==> config.mk <==
export PLATFORM = ihp-sg13g2
export DESIGN_NAME = pc_stack
export DESIGN_NICKNAME = d
export VERILOG_FILES = /design/src/rtl/pc_stack.sv
export SDC_FILE = /design/constraint.sdc
export NUM_CORES = 1
export LEC_CHECK = 0
export ABC_AREA = 1
export ABC_CLOCK_PERIOD_IN_PS = 2200
export BUFFER_PORTS_ARGS = -buffer_cell sg13g2_buf_2
export CORE_MARGIN = 20
export CORE_UTILIZATION = 23
export DETAILED_ROUTE_END_ITERATION = 8
export GPL_TIMING_DRIVEN = 0
export PLACE_DENSITY = 0.44
export SLEW_MARGIN = 20
export SYNTH_ARGS = -nofsm -noshare
export SYNTH_HDL_FRONTEND = slang
export SYNTH_SLANG_ARGS = --single-unit
==> constraint.sdc <==
create_clock -name clk_in -period 2.2 [get_ports clk_in]
set_clock_uncertainty 0.15 [all_clocks]
set_input_delay 0.55 -clock clk_in [delete_from_list [all_inputs] [get_ports clk_in]]
set_output_delay 0.55 -clock clk_in [all_outputs]
set_load 0.005 [all_outputs]
==> src/rtl/pc_stack.sv <==
// Program counter and shift-register return stack for a baseline-style core.
// Forms GOTO/CALL/PCL-write targets from the page bits and flags control transfers.
module pc_stack #(
  parameter int unsigned      PC_WIDTH     = 11,
  parameter int unsigned      STACK_DEPTH  = 2,
  parameter logic [PC_WIDTH-1:0] RESET_VECTOR = PC_WIDTH'(11'h7FF)
) (
  input  logic                               clk_in,
  input  logic                               reset_in,
  input  logic                               cycle_en_in,
  input  logic [1:0]                         page_in,
  input  logic                               goto_in,
  input  logic                               call_in,
  input  logic                               ret_in,
  input  logic                               pcl_write_in,
  input  logic [7:0]                         pcl_d_in,
  input  logic                               skip_in,
  input  logic [8:0]                         k_in,
  output logic [PC_WIDTH-1:0]                pc_out,
  output logic [7:0]                         pcl_out,
  output logic                               flush_out,
  output logic [$clog2(STACK_DEPTH+1)-1:0]   stack_level_out,
  output logic                               overflow_out,
  output logic                               underflow_out
);

  localparam int unsigned LW = $clog2(STACK_DEPTH + 1);
  localparam logic [LW-1:0] LEVEL_FULL = LW'(STACK_DEPTH);

  logic [PC_WIDTH-1:0] pc;
  logic [PC_WIDTH-1:0] stack [STACK_DEPTH];
  logic [LW-1:0]       level;
  logic [PC_WIDTH-1:0] pc_inc;
  logic [PC_WIDTH-1:0] goto_target;
  logic [PC_WIDTH-1:0] call_target;
  logic [PC_WIDTH-1:0] pcl_target;

  // Targets are built at the native 11-bit width, then zero-extended or truncated.
  assign pc_inc      = pc + PC_WIDTH'(1);
  assign goto_target = PC_WIDTH'({page_in, k_in});
  assign call_target = PC_WIDTH'({page_in, 1'b0, k_in[7:0]});
  assign pcl_target  = PC_WIDTH'({page_in, 1'b0, pcl_d_in});

  always_ff @(posedge clk_in) begin
    if (reset_in) begin
      pc            <= RESET_VECTOR;
      level         <= '0;
      flush_out     <= 1'b0;
      overflow_out  <= 1'b0;
      underflow_out <= 1'b0;
      // NOTE: the stack is a small register array, so clearing it in reset is cheap and makes a RETLW-before-CALL deterministic.
      for (int i = 0; i < STACK_DEPTH; i++) stack[i] <= '0;
    end else begin
      flush_out <= 1'b0;
      if (cycle_en_in) begin
        flush_out <= 1'b1;
        if (goto_in) begin
          pc <= goto_target;
        end else if (call_in) begin
          stack[0] <= pc_inc;
          for (int i = 1; i < STACK_DEPTH; i++) stack[i] <= stack[i-1];
          if (level == LEVEL_FULL) overflow_out <= 1'b1;
          else                     level        <= level + LW'(1);
          pc <= call_target;
        end else if (ret_in) begin
          // Bottom entry is not written, so it is duplicated upward on each pop.
          for (int i = 1; i < STACK_DEPTH; i++) stack[i-1] <= stack[i];
          if (level == '0) underflow_out <= 1'b1;
          else             level         <= level - LW'(1);
          pc <= stack[0];
        end else if (pcl_write_in) begin
          pc <= pcl_target;
        end else if (skip_in) begin
          pc <= pc_inc;
        end else begin
          pc        <= pc_inc;
          flush_out <= 1'b0;
        end
      end
    end
  end

  assign pc_out          = pc;
  assign pcl_out         = 8'(pc);
  assign stack_level_out = level;

endmodule

* Word level (Yosys, flattened, before mapping)
Memory sizes are Yosys's and may differ from the RTL's.
Cells that the tools add are included.
** Word-level totals
- Bits in registers :: 16
- Memory bits (writable) :: 22
- Input bits :: 27
- Memories :: 1
** Operators by class
- $add $sub $neg :: 3
- Equality and inequality tests :: 3
- Mux-type cells :: 29
- Bitwise gates (word level) :: 6
- Reductions and logical operators :: 6
** Memories
- stack :: depth 2, width 11, rd ports 2, clocked after Yosys merged registers in 0, wr ports 2, RTL line 31 : logic [PC_WIDTH-1:0] stack [STACK_DEPTH];
** Operator list (count)
- 11-bit two-way mux :: 7
- 1-bit two-way mux :: 18
- 11-bit by 1-bit adder with 11-bit output (second input constant) :: 1
- 5-bit AND reduction :: 2
- 2-bit two-way mux :: 4
- 2-bit != test (second input constant) :: 2
- 4-bit AND reduction :: 1
- 1-bit NOT :: 3
- 1-bit bitwise OR :: 3
- 2-bit by 1-bit adder with 2-bit output (second input constant) :: 1
- 2-bit equality test (second input constant) :: 1
- 2-bit zero test :: 1
- 2-bit nonzero test :: 1
- 2-bit OR reduction :: 1
- 2-bit by 1-bit subtractor with 2-bit output (second input constant) :: 1

* Depth between registers and ports, before layout
Gate-level depths: netlist of run 1.
- Depth after elaboration :: 7
- Mapped depth :: 11

* Worst setup path before layout of run 1
No wires, ideal clock.
- Path type :: input-to-reg
- From :: input reset_in
- To :: memory stack[1][10]
- Library setup time :: 0.130 ns
- Arrival time :: 1.319 ns
- Slack :: 0.601 ns
- Cell stages on the path :: 7
- Cells stage by stage :: inv_1 -> nand2_1 -> nor3_1 -> buf_2 -> inv_1 -> buf_1 -> o21ai_1
** RTL lines
- start: declaration :: RTL line 9 : input logic reset_in,
- end: declaration :: RTL line 31

==> results of run 1 <==
==> worst paths after layout <==
kind / endpoint / slack [ns] / cells after the start
setup / recovery: stack[1][6]$_SDFFCE_PN0P_ / 0.23 / 10
hold / removal: overflow_out$_SDFFE_PP0P_ / 0.14 / 2
setup reg to reg: pc_out[9]$_SDFFE_PP1P_ / 0.39 / 9
hold reg to reg: overflow_out$_SDFFE_PP0P_ / 0.14 / 2
==> synthesized netlist by cell type <==
| cell | n | area, µm² |
|---|---|---|
| a21o_1 | 1 | 12.7 |
| a21oi_1 | 22 | 200 |
| a221oi_1 | 10 | 145 |
| a22oi_1 | 17 | 184 |
| and2_1 | 4 | 36.3 |
| buf_1 | 14 | 102 |
| buf_2 | 1 | 9.07 |
| buf_4 | 2 | 29.0 |
| dfrbpq_1 | 38 | 1860 |
| inv_1 | 40 | 218 |
| inv_2 | 3 | 21.8 |
| mux2_1 | 3 | 54.4 |
| nand2_1 | 46 | 334 |
| nand2_2 | 2 | 21.8 |
| nand2b_1 | 2 | 18.1 |
| nand3_1 | 6 | 54.4 |
| nand4_1 | 1 | 10.9 |
| nor2_1 | 11 | 79.8 |
| nor2_2 | 1 | 10.9 |
| nor2b_1 | 1 | 9.07 |
| nor3_1 | 3 | 27.2 |
| nor3_2 | 2 | 32.7 |
| nor4_1 | 1 | 10.9 |
| o21ai_1 | 27 | 245 |
| tiehi | 1 | 7.26 |
| xnor2_1 | 4 | 58.1 |
| xor2_1 | 4 | 58.1 |
==> power groups by stage <==
stage	registers, mW	clock network, mW	logic, mW
finish	0.983	0.321	0.195
global route	0.986	0.362	0.221
global placement	0.994	0	0.190
CTS	0.984	0.337	0.195
detailed placement	0.995	0	0.194
floorplan	0.989	0	0.111
==> tightest hold or removal path: stages, from the launching register on <==
cell	delay, ns
dfrbpq_1	0.18
a21oi_1	0.04
nor2_1	0.03
==> logic make-up (layout without fill, tap and decap cells) <==
family / after synthesis / in the layout / synth area share
XOR/XNOR: 8 / 8 / 0.0302
multiplexers: 3 / 3 / 0.0141
AND/OR/NAND/NOR: 80 / 80 / 0.168
buffers and inverters: 60 / 134 / 0.0985
flip-flops: 38 / 38 / 0.483
AO/OA/AOI/OAI: 77 / 77 / 0.204
other: 1 / 38 / 0.00188
==> layout make-up <==
type | count | area share
clock buffers | 9 | 0.0271
inverters | 43 | 0.0497
clock inverters | 2 | 0.00226
flip-flops and latches | 38 | 0.386
tie cells | 38 | 0.0572
multi-input cells | 168 | 0.334
repair buffers | 63 | 0.114
plain buffers | 17 | 0.0290
==> sequential cells by signal, summed over array words and instances, names as in the netlist <==
register and count:
stack_level_out 2, underflow_out 1, flush_out 1, overflow_out 1, stack 22, pc_out 11
==> metal layers <==
metal / track usage / up-vias / part of all wire
Metal5: 0 / - / 0
Metal4: 0 / 0 / 0.0089
Metal2: 0.124 / 931 / 0.53
Metal3: 0.0774 / 18 / 0.46
Metal1: - / 1109 / -
==> metrics by stage <==
step           worst slack, ns  area, µm²
2_1_floorplan            0.601       4120
3_3_place_gp           -0.0423       4570
3_5_place_dp            -0.188       4670
4_1_cts                 0.0551       4810
5_1_grt                  0.103       4820
6_report                 0.231       4820
==> results.cfg, run 1 <==
[sta]
drv_fanout = 0
clock.fmax_ghz = 0.508
fin_crit_ns = 1.97
slew_viol_final = 0
relSlewSlack = 0.872
tightest_slew_ns = 0.322
hold_slack_ns = 0.143
rsz0062_at_grt = no
fin_tns_setup_ns = 0
post-route-period-util = 0.895
setup_violations = 0
hold_violations = 0

[route]
post_drt_wl_per_cell_um = 26.4
drtAntennaViolNets = 0
wl_metal3_mm = 4.58
route.vias.total = 2058
drtIter0Drc = 112
drc = 0
routed_wl_mm = 9.96
routedLengthmetal2_mm = 5.29
drt_pass1_iterations = 4
viasPerCell = 5.44
metal4_length_um = 89

[grt]
grt_first_pass_wirelength_mm = 15.2
antenna_found_initial = 0
grt_max_degree = 9
track_usage = 0.0490
grt_overflow = 0
first_global_vias = 2200

[cells_and_area]
fin_util = 0.299
multi_input_area_um2 = 1610
nNetsFinal = 405
fillers = 1125
register_area_um2 = 1860
final_cell_mix = buf_2, nand2_1, inv_1
instances_no_fill = 378
area_delta_synth_final_pct = 25.1
diodes = 0
layout_commonest_cell = buf_2
drive_gt1_frac = 0.193

[clock_tree]
clockBufferDepth = 2
cts_root_buf = buf_4
clk_pin_slew_ns = 0.04
post_cts_resize_count = 0
cts_buffers = 9
cts_tree = done
htree_levels = 3
clkSinkCount = 38
cts_hold_buf = 0
clk_latency_ns = 0.23
cts_setup_buffers = 0

[power_and_ir_drop]
switching_share = 0.202
p_total_mw = 1.50
p_clk_frac = 0.214
leakagePower_nw = 716
p_switching_uw = 303
p_per_area_nw_per_um2 = 311
p_seq_frac = 0.656
ir_drop_v = 0.00314
internal_power_mw = 1.19
p_comb_frac = 0.130

[floorplanning]
die-area_um2 = 28700
fp.dieH_um = 169
die_x_um = 169
ioPinCount = 51
core_area_um2 = 16100
rows = 33
taps = 0
start_util = 0.239

[synthesis]
synth_cells = 267
synthDistinctLibCells = 27
netlist_area_um2 = 3850
synth_seq_cells = 38
yosysSeqAreaShare = 0.483
syn_area_per_cell_um2 = 14.4
yosysWarnings = 1

[worst_setup_path]
timing.rr.start = pc_out[0]$_SDFFE_PP1P_
path_max_fanout = 8
path_common_cell = buf_2
critPathKind = input port to flop
start_kind = input port
worstPathCellList = buf_2 > inv_1 > nand2_2 > nor3_1 > buf_2 > buf_2 > inv_1 > buf_1 > buf_1 > o21ai_1
critPathTopFamily = buffers and inverters
startpoint = reset_in
critPathRequiredTime_ns = 2.13
max_stage_delay_ns = 0.18
crit_path_end_kind = flop
slowest_stage = buf_1
cp_num_buf_inv = 7
critical_path_arrival_ns = 1.90

[status]
status = completed

[job]
maxCapViolCount = 0

[place]
gp_congestion = 0.495
dp_hpwl_mm = 8.04
portBuffers = 50
dpl.cell_count = 367

[worst_hold_path]
hold_class = flop to flop
min_from = overflow_out$_SDFFE_PP0P_
Note: power is estimated with default switching activity, not from simulation.
==> run 2: changes to the inputs <==
Settings changed: REMOVE_ABC_BUFFERS set to 1, SLEW_MARGIN 20 to 10.
==> results.cfg, run 2 (same netlist as run 1, synthesis figures left out) <==
[worst_setup_path]
critPathRequiredTime_ns = 2.15
critPathKind = input port to flop
path_max_fanout = 8
critical_path_arrival_ns = 2.02
max_stage_delay_ns = 0.21
slowest_stage = buf_2
path_common_cell = buf_2
crit_path_end_kind = flop
worstPathCellList = buf_2 > buf_2 > inv_2 > nor2_2 > inv_1 > buf_2 > nor2_1 > nor2_1 > buf_2 > buf_2 > a221oi_1 > a21oi_1
start_kind = input port

[cells_and_area]
nNetsFinal = 395
diodes = 0
drive_gt1_frac = 0.201
fillers = 1127
final_area_um2 = 4740
layout_commonest_cell = buf_2
multi_input_area_um2 = 1610
largest-register = stack
final_cell_mix = buf_2, nand2_1, inv_1
fin_util = 0.294
instances_no_fill = 368
largest_reg_flops = 22
register_area_um2 = 1860
area_delta_synth_final_pct = 23.1

[floorplanning]
taps = 0
core_area_um2 = 16100
ioPinCount = 51
rows = 33
start_util = 0.239
die-area_um2 = 28700
die_x_um = 169
fp.dieH_um = 169

[sta]
fin_tns_setup_ns = 0
rsz0062_at_grt = no
setup_violations = 0
tightest_slew_ns = 0.326
hold_violations = 0
setup_slack_ns = 0.128
drv_fanout = 0
clock.fmax_ghz = 0.483
fin_crit_ns = 2.07
slew_viol_final = 0
post-route-period-util = 0.942
relSlewSlack = 0.870
hold_slack_ns = 0.144

[place]
dp_slack_ns = -0.519
placedInstanceArea_um2 = 4570
dpl.cell_count = 355
dp_hpwl_mm = 8.06
portBuffers = 50
gp_congestion = 0.496

[route]
routed_wl_mm = 10.4
drc = 0
drtIter0Drc = 103
drtAntennaViolNets = 0
viasPerCell = 5.55
route.vias.total = 2041
post_drt_wl_per_cell_um = 28.2
drt_pass1_iterations = 4

[clock_tree]
cts_root_buf = buf_4
htree_levels = 3
cts_buffers = 9
cts_tree = done
clkSinkCount = 38
clk_pin_slew_ns = 0.04
clockBufferDepth = 2
clk_latency_ns = 0.23
cts_hold_buf = 0

[worst_hold_path]
hold_class = flop to flop

[grt]
track_usage = 0.0515
grt_overflow = 0
grt_max_degree = 9
grt_first_pass_wirelength_mm = 15.8
first_global_vias = 2244
antenna_found_initial = 0

[power_and_ir_drop]
leakagePower_nw = 720
ir_drop_v = 0.00980
p_total_mw = 1.50
p_per_area_nw_per_um2 = 316

[status]
status = completed

[job]
maxCapViolCount = 0
run 2: changes by cell type in the layout (fill, tap and decap cells not counted), sizes merged:
cell and change:
buf -10
run 2: final timing paths:
check                                 start                   endpoint  slack (ns)  cells past startpoint
setup reg to reg     pc_out[0]$_SDFFE_PP1P_     pc_out[9]$_SDFFE_PP1P_        0.36                      9
hold / removal    overflow_out$_SDFFE_PP0P_  overflow_out$_SDFFE_PP0P_        0.14                      2
setup / recovery                cycle_en_in      stack[0][5]$_DFFE_PP_        0.13                     12
hold reg to reg   overflow_out$_SDFFE_PP0P_  overflow_out$_SDFFE_PP0P_        0.14                      2
run 2: per-layer routing:
metal   GRT usage  vias to the layer above  routed length, µm
Metal1          -                     1082                  -
Metal2      0.118                      918               5000
Metal3     0.0908                       41               5140
Metal4          0                        0                224
Metal5          0                        -                  0
run 2: timing repair:
| action | 4_1_cts | 5_1_grt |
|---|---|---|
| pin swaps | 0 | 1 |
| setup buffers | 0 | 2 |
| endpoints found under the setup margin | 17 | 14 |
| gates resized for setup | 5 | 2 |
| endpoints found under the hold margin | 0 | 0 |
run 2: report_power, final:
part | internal [mW] | total (mW) | switching [mW]
registers | 0.962 | 0.983 | 0.0209
clock network | 0.153 | 0.325 | 0.172
logic | 0.0754 | 0.190 | 0.115
total | 1.19 | 1.50 | 0.308
run 2: final cells by class:
| type | instances | share of cell area |
|---|---|---|
| Inverter | 43 | 0.0505 |
| Sequential cell | 38 | 0.393 |
| Timing Repair Buffer | 70 | 0.128 |
| Tie cell | 38 | 0.0582 |
| Multi-Input combinational cell | 168 | 0.341 |
| Clock buffer | 9 | 0.0276 |
| Clock inverter | 2 | 0.00230 |
run 2: worst max-delay path, delay by kind of cell:
family | cells | cell delay (ns)
AND/OR/NAND/NOR | 3 | 0.36
AO/OA/AOI/OAI | 2 | 0.14
buffers and inverters | 7 | 0.97
==> run 3: changes to the inputs <==
Settings changed: CELL_PAD_IN_SITES_DETAIL_PLACEMENT set to 0, CELL_PAD_IN_SITES_GLOBAL_PLACEMENT set to 1, CTS_BUF_LIST set to sg13g2_buf_8, PLACE_DENSITY 0.44 to 0.53.
==> results.cfg, run 3 (same netlist as run 1, synthesis figures left out) <==
[status]
status = completed

[floorplanning]
ioPinCount = 51
taps = 0
rows = 33
die_x_um = 169
die-area_um2 = 28700
core_area_um2 = 16100
start_util = 0.239
fp.dieH_um = 169

[route]
viasPerCell = 5.30
route.vias.total = 1940
routedLengthmetal2_mm = 5.51
post_drt_wl_per_cell_um = 28.3
wl_metal3_mm = 4.66
drtAntennaViolNets = 0
metal4_length_um = 196
drt_pass1_iterations = 4
drtIter0Drc = 56
routed_wl_mm = 10.4
drc = 0

[sta]
fin_crit_ns = 2.05
setup_slack_ns = 0.145
relSlewSlack = 0.880
post-route-period-util = 0.934
slew_viol_final = 0
tightest_slew_ns = 0.302
setup_violations = 0
hold_violations = 0
drv_fanout = 0
rsz0062_at_grt = no
clock.fmax_ghz = 0.487

[cells_and_area]
largest-register = stack
diodes = 0
largest_reg_flops = 22
final_cell_mix = buf_2, nand2_1, inv_1
drive_gt1_frac = 0.202
area_delta_synth_final_pct = 24.8
nNetsFinal = 393
layout_commonest_cell = buf_2
fin_util = 0.299

[place]
gp_congestion = 0.490
dp_hpwl_mm = 8.18
portBuffers = 50
dp_slack_ns = -0.478

[worst_setup_path]
path_max_fanout = 8
worstPathCellList = buf_2 > buf_2 > inv_2 > nor2_2 > inv_1 > buf_1 > nor2_1 > nor2_1 > buf_2 > a21oi_1 > a22oi_1
startpoint = cycle_en_in
path_common_cell = buf_2
max_stage_delay_ns = 0.23
critical_path_arrival_ns = 1.95
critPathKind = input port to flop
start_kind = input port
timing.rr.start = pc_out[0]$_SDFFE_PP1P_
critPathRequiredTime_ns = 2.09
slowest_stage = buf_1
crit_path_end_kind = flop

[grt]
grt_max_degree = 9
grt_first_pass_wirelength_mm = 15.4
antenna_found_initial = 0
grt_overflow = 0
track_usage = 0.0511
first_global_vias = 2089

[power_and_ir_drop]
p_per_area_nw_per_um2 = 349
p_total_mw = 1.68
ir_drop_v = 0.00696
leakagePower_nw = 711

[clock_tree]
cts_tree = done
htree_levels = 3
clkSinkCount = 38
clk_pin_slew_ns = 0.03
cts_setup_buffers = 0
clockBufferDepth = 2
cts_buffers = 9
cts_root_buf = buf_8
clk_latency_ns = 0.17

[job]
maxCapViolCount = 0

[worst_hold_path]
min_from = overflow_out$_SDFFE_PP0P_
hold_class = flop to flop
## run 3: changes by cell type in the layout (fill, tap and decap cells not counted), sizes merged
cell / before / now
buf: 79 / 77
## run 3: per-stage QoR
| stage | setup TNS, ns | cells | area (µm²) | hold WS (ns) |
|---|---|---|---|---|
| floorplan | 0 | 287 | 3980 | 0.118 |
| global placement | -16.69 | 337 | 4430 | 0.126 |
| detailed placement | -7.06 | 355 | 4570 | 0.127 |
| CTS | 0 | 366 | 4800 | 0.138 |
| global route | 0 | 366 | 4810 | 0.163 |
| finish | 0 | 366 | 4810 | 0.132 |
## run 3: where the power goes
| group | total [mW] | switching [mW] | internal, mW |
|---|---|---|---|
| clock | 0.502 | 0.198 | 0.303 |
| combinational | 0.188 | 0.113 | 0.0749 |
| sequential | 0.987 | 0.0214 | 0.965 |
## run 3: timing repair
item                       CTS  global route
setup endpoints to repair   18            16
gates resized for setup      4             3
hold buffers                 0             0
## run 3: final timing paths
| check | endpoint | slack, ns | cells past startpoint |
|---|---|---|---|
| max | stack[0][10]$_DFFE_PP_ | 0.15 | 11 |
| min | overflow_out$_SDFFE_PP0P_ | 0.13 | 2 |
| max reg2reg | pc_out[9]$_SDFFE_PP1P_ | 0.37 | 9 |
| min reg2reg | overflow_out$_SDFFE_PP0P_ | 0.13 | 2 |
## run 3: area by class of cell
class,count,area (µm²)
fillers,1161,11300
flip-flops and latches,38,1860
multi-input cells,168,1610
repair buffers,68,591
tie cells,38,276
inverters,43,241
clock buffers,9,212
clock inverters,2,10.9
## run 3: metal layers
layer / vias up / track usage / part of all wire
Metal1: 1076 / - / -
Metal2: 845 / 0.125 / 0.53
Metal3: 19 / 0.0838 / 0.45
Metal4: 0 / 0 / 0.019
Metal5: - / 0 / 0
## run 3: critical path, delay by kind of cell
family                 cells  cell delay (ns)
AOI/OAI and AO/OA          2             0.14
buffers and inverters      6             0.87
and+or+nand+nor            3             0.38
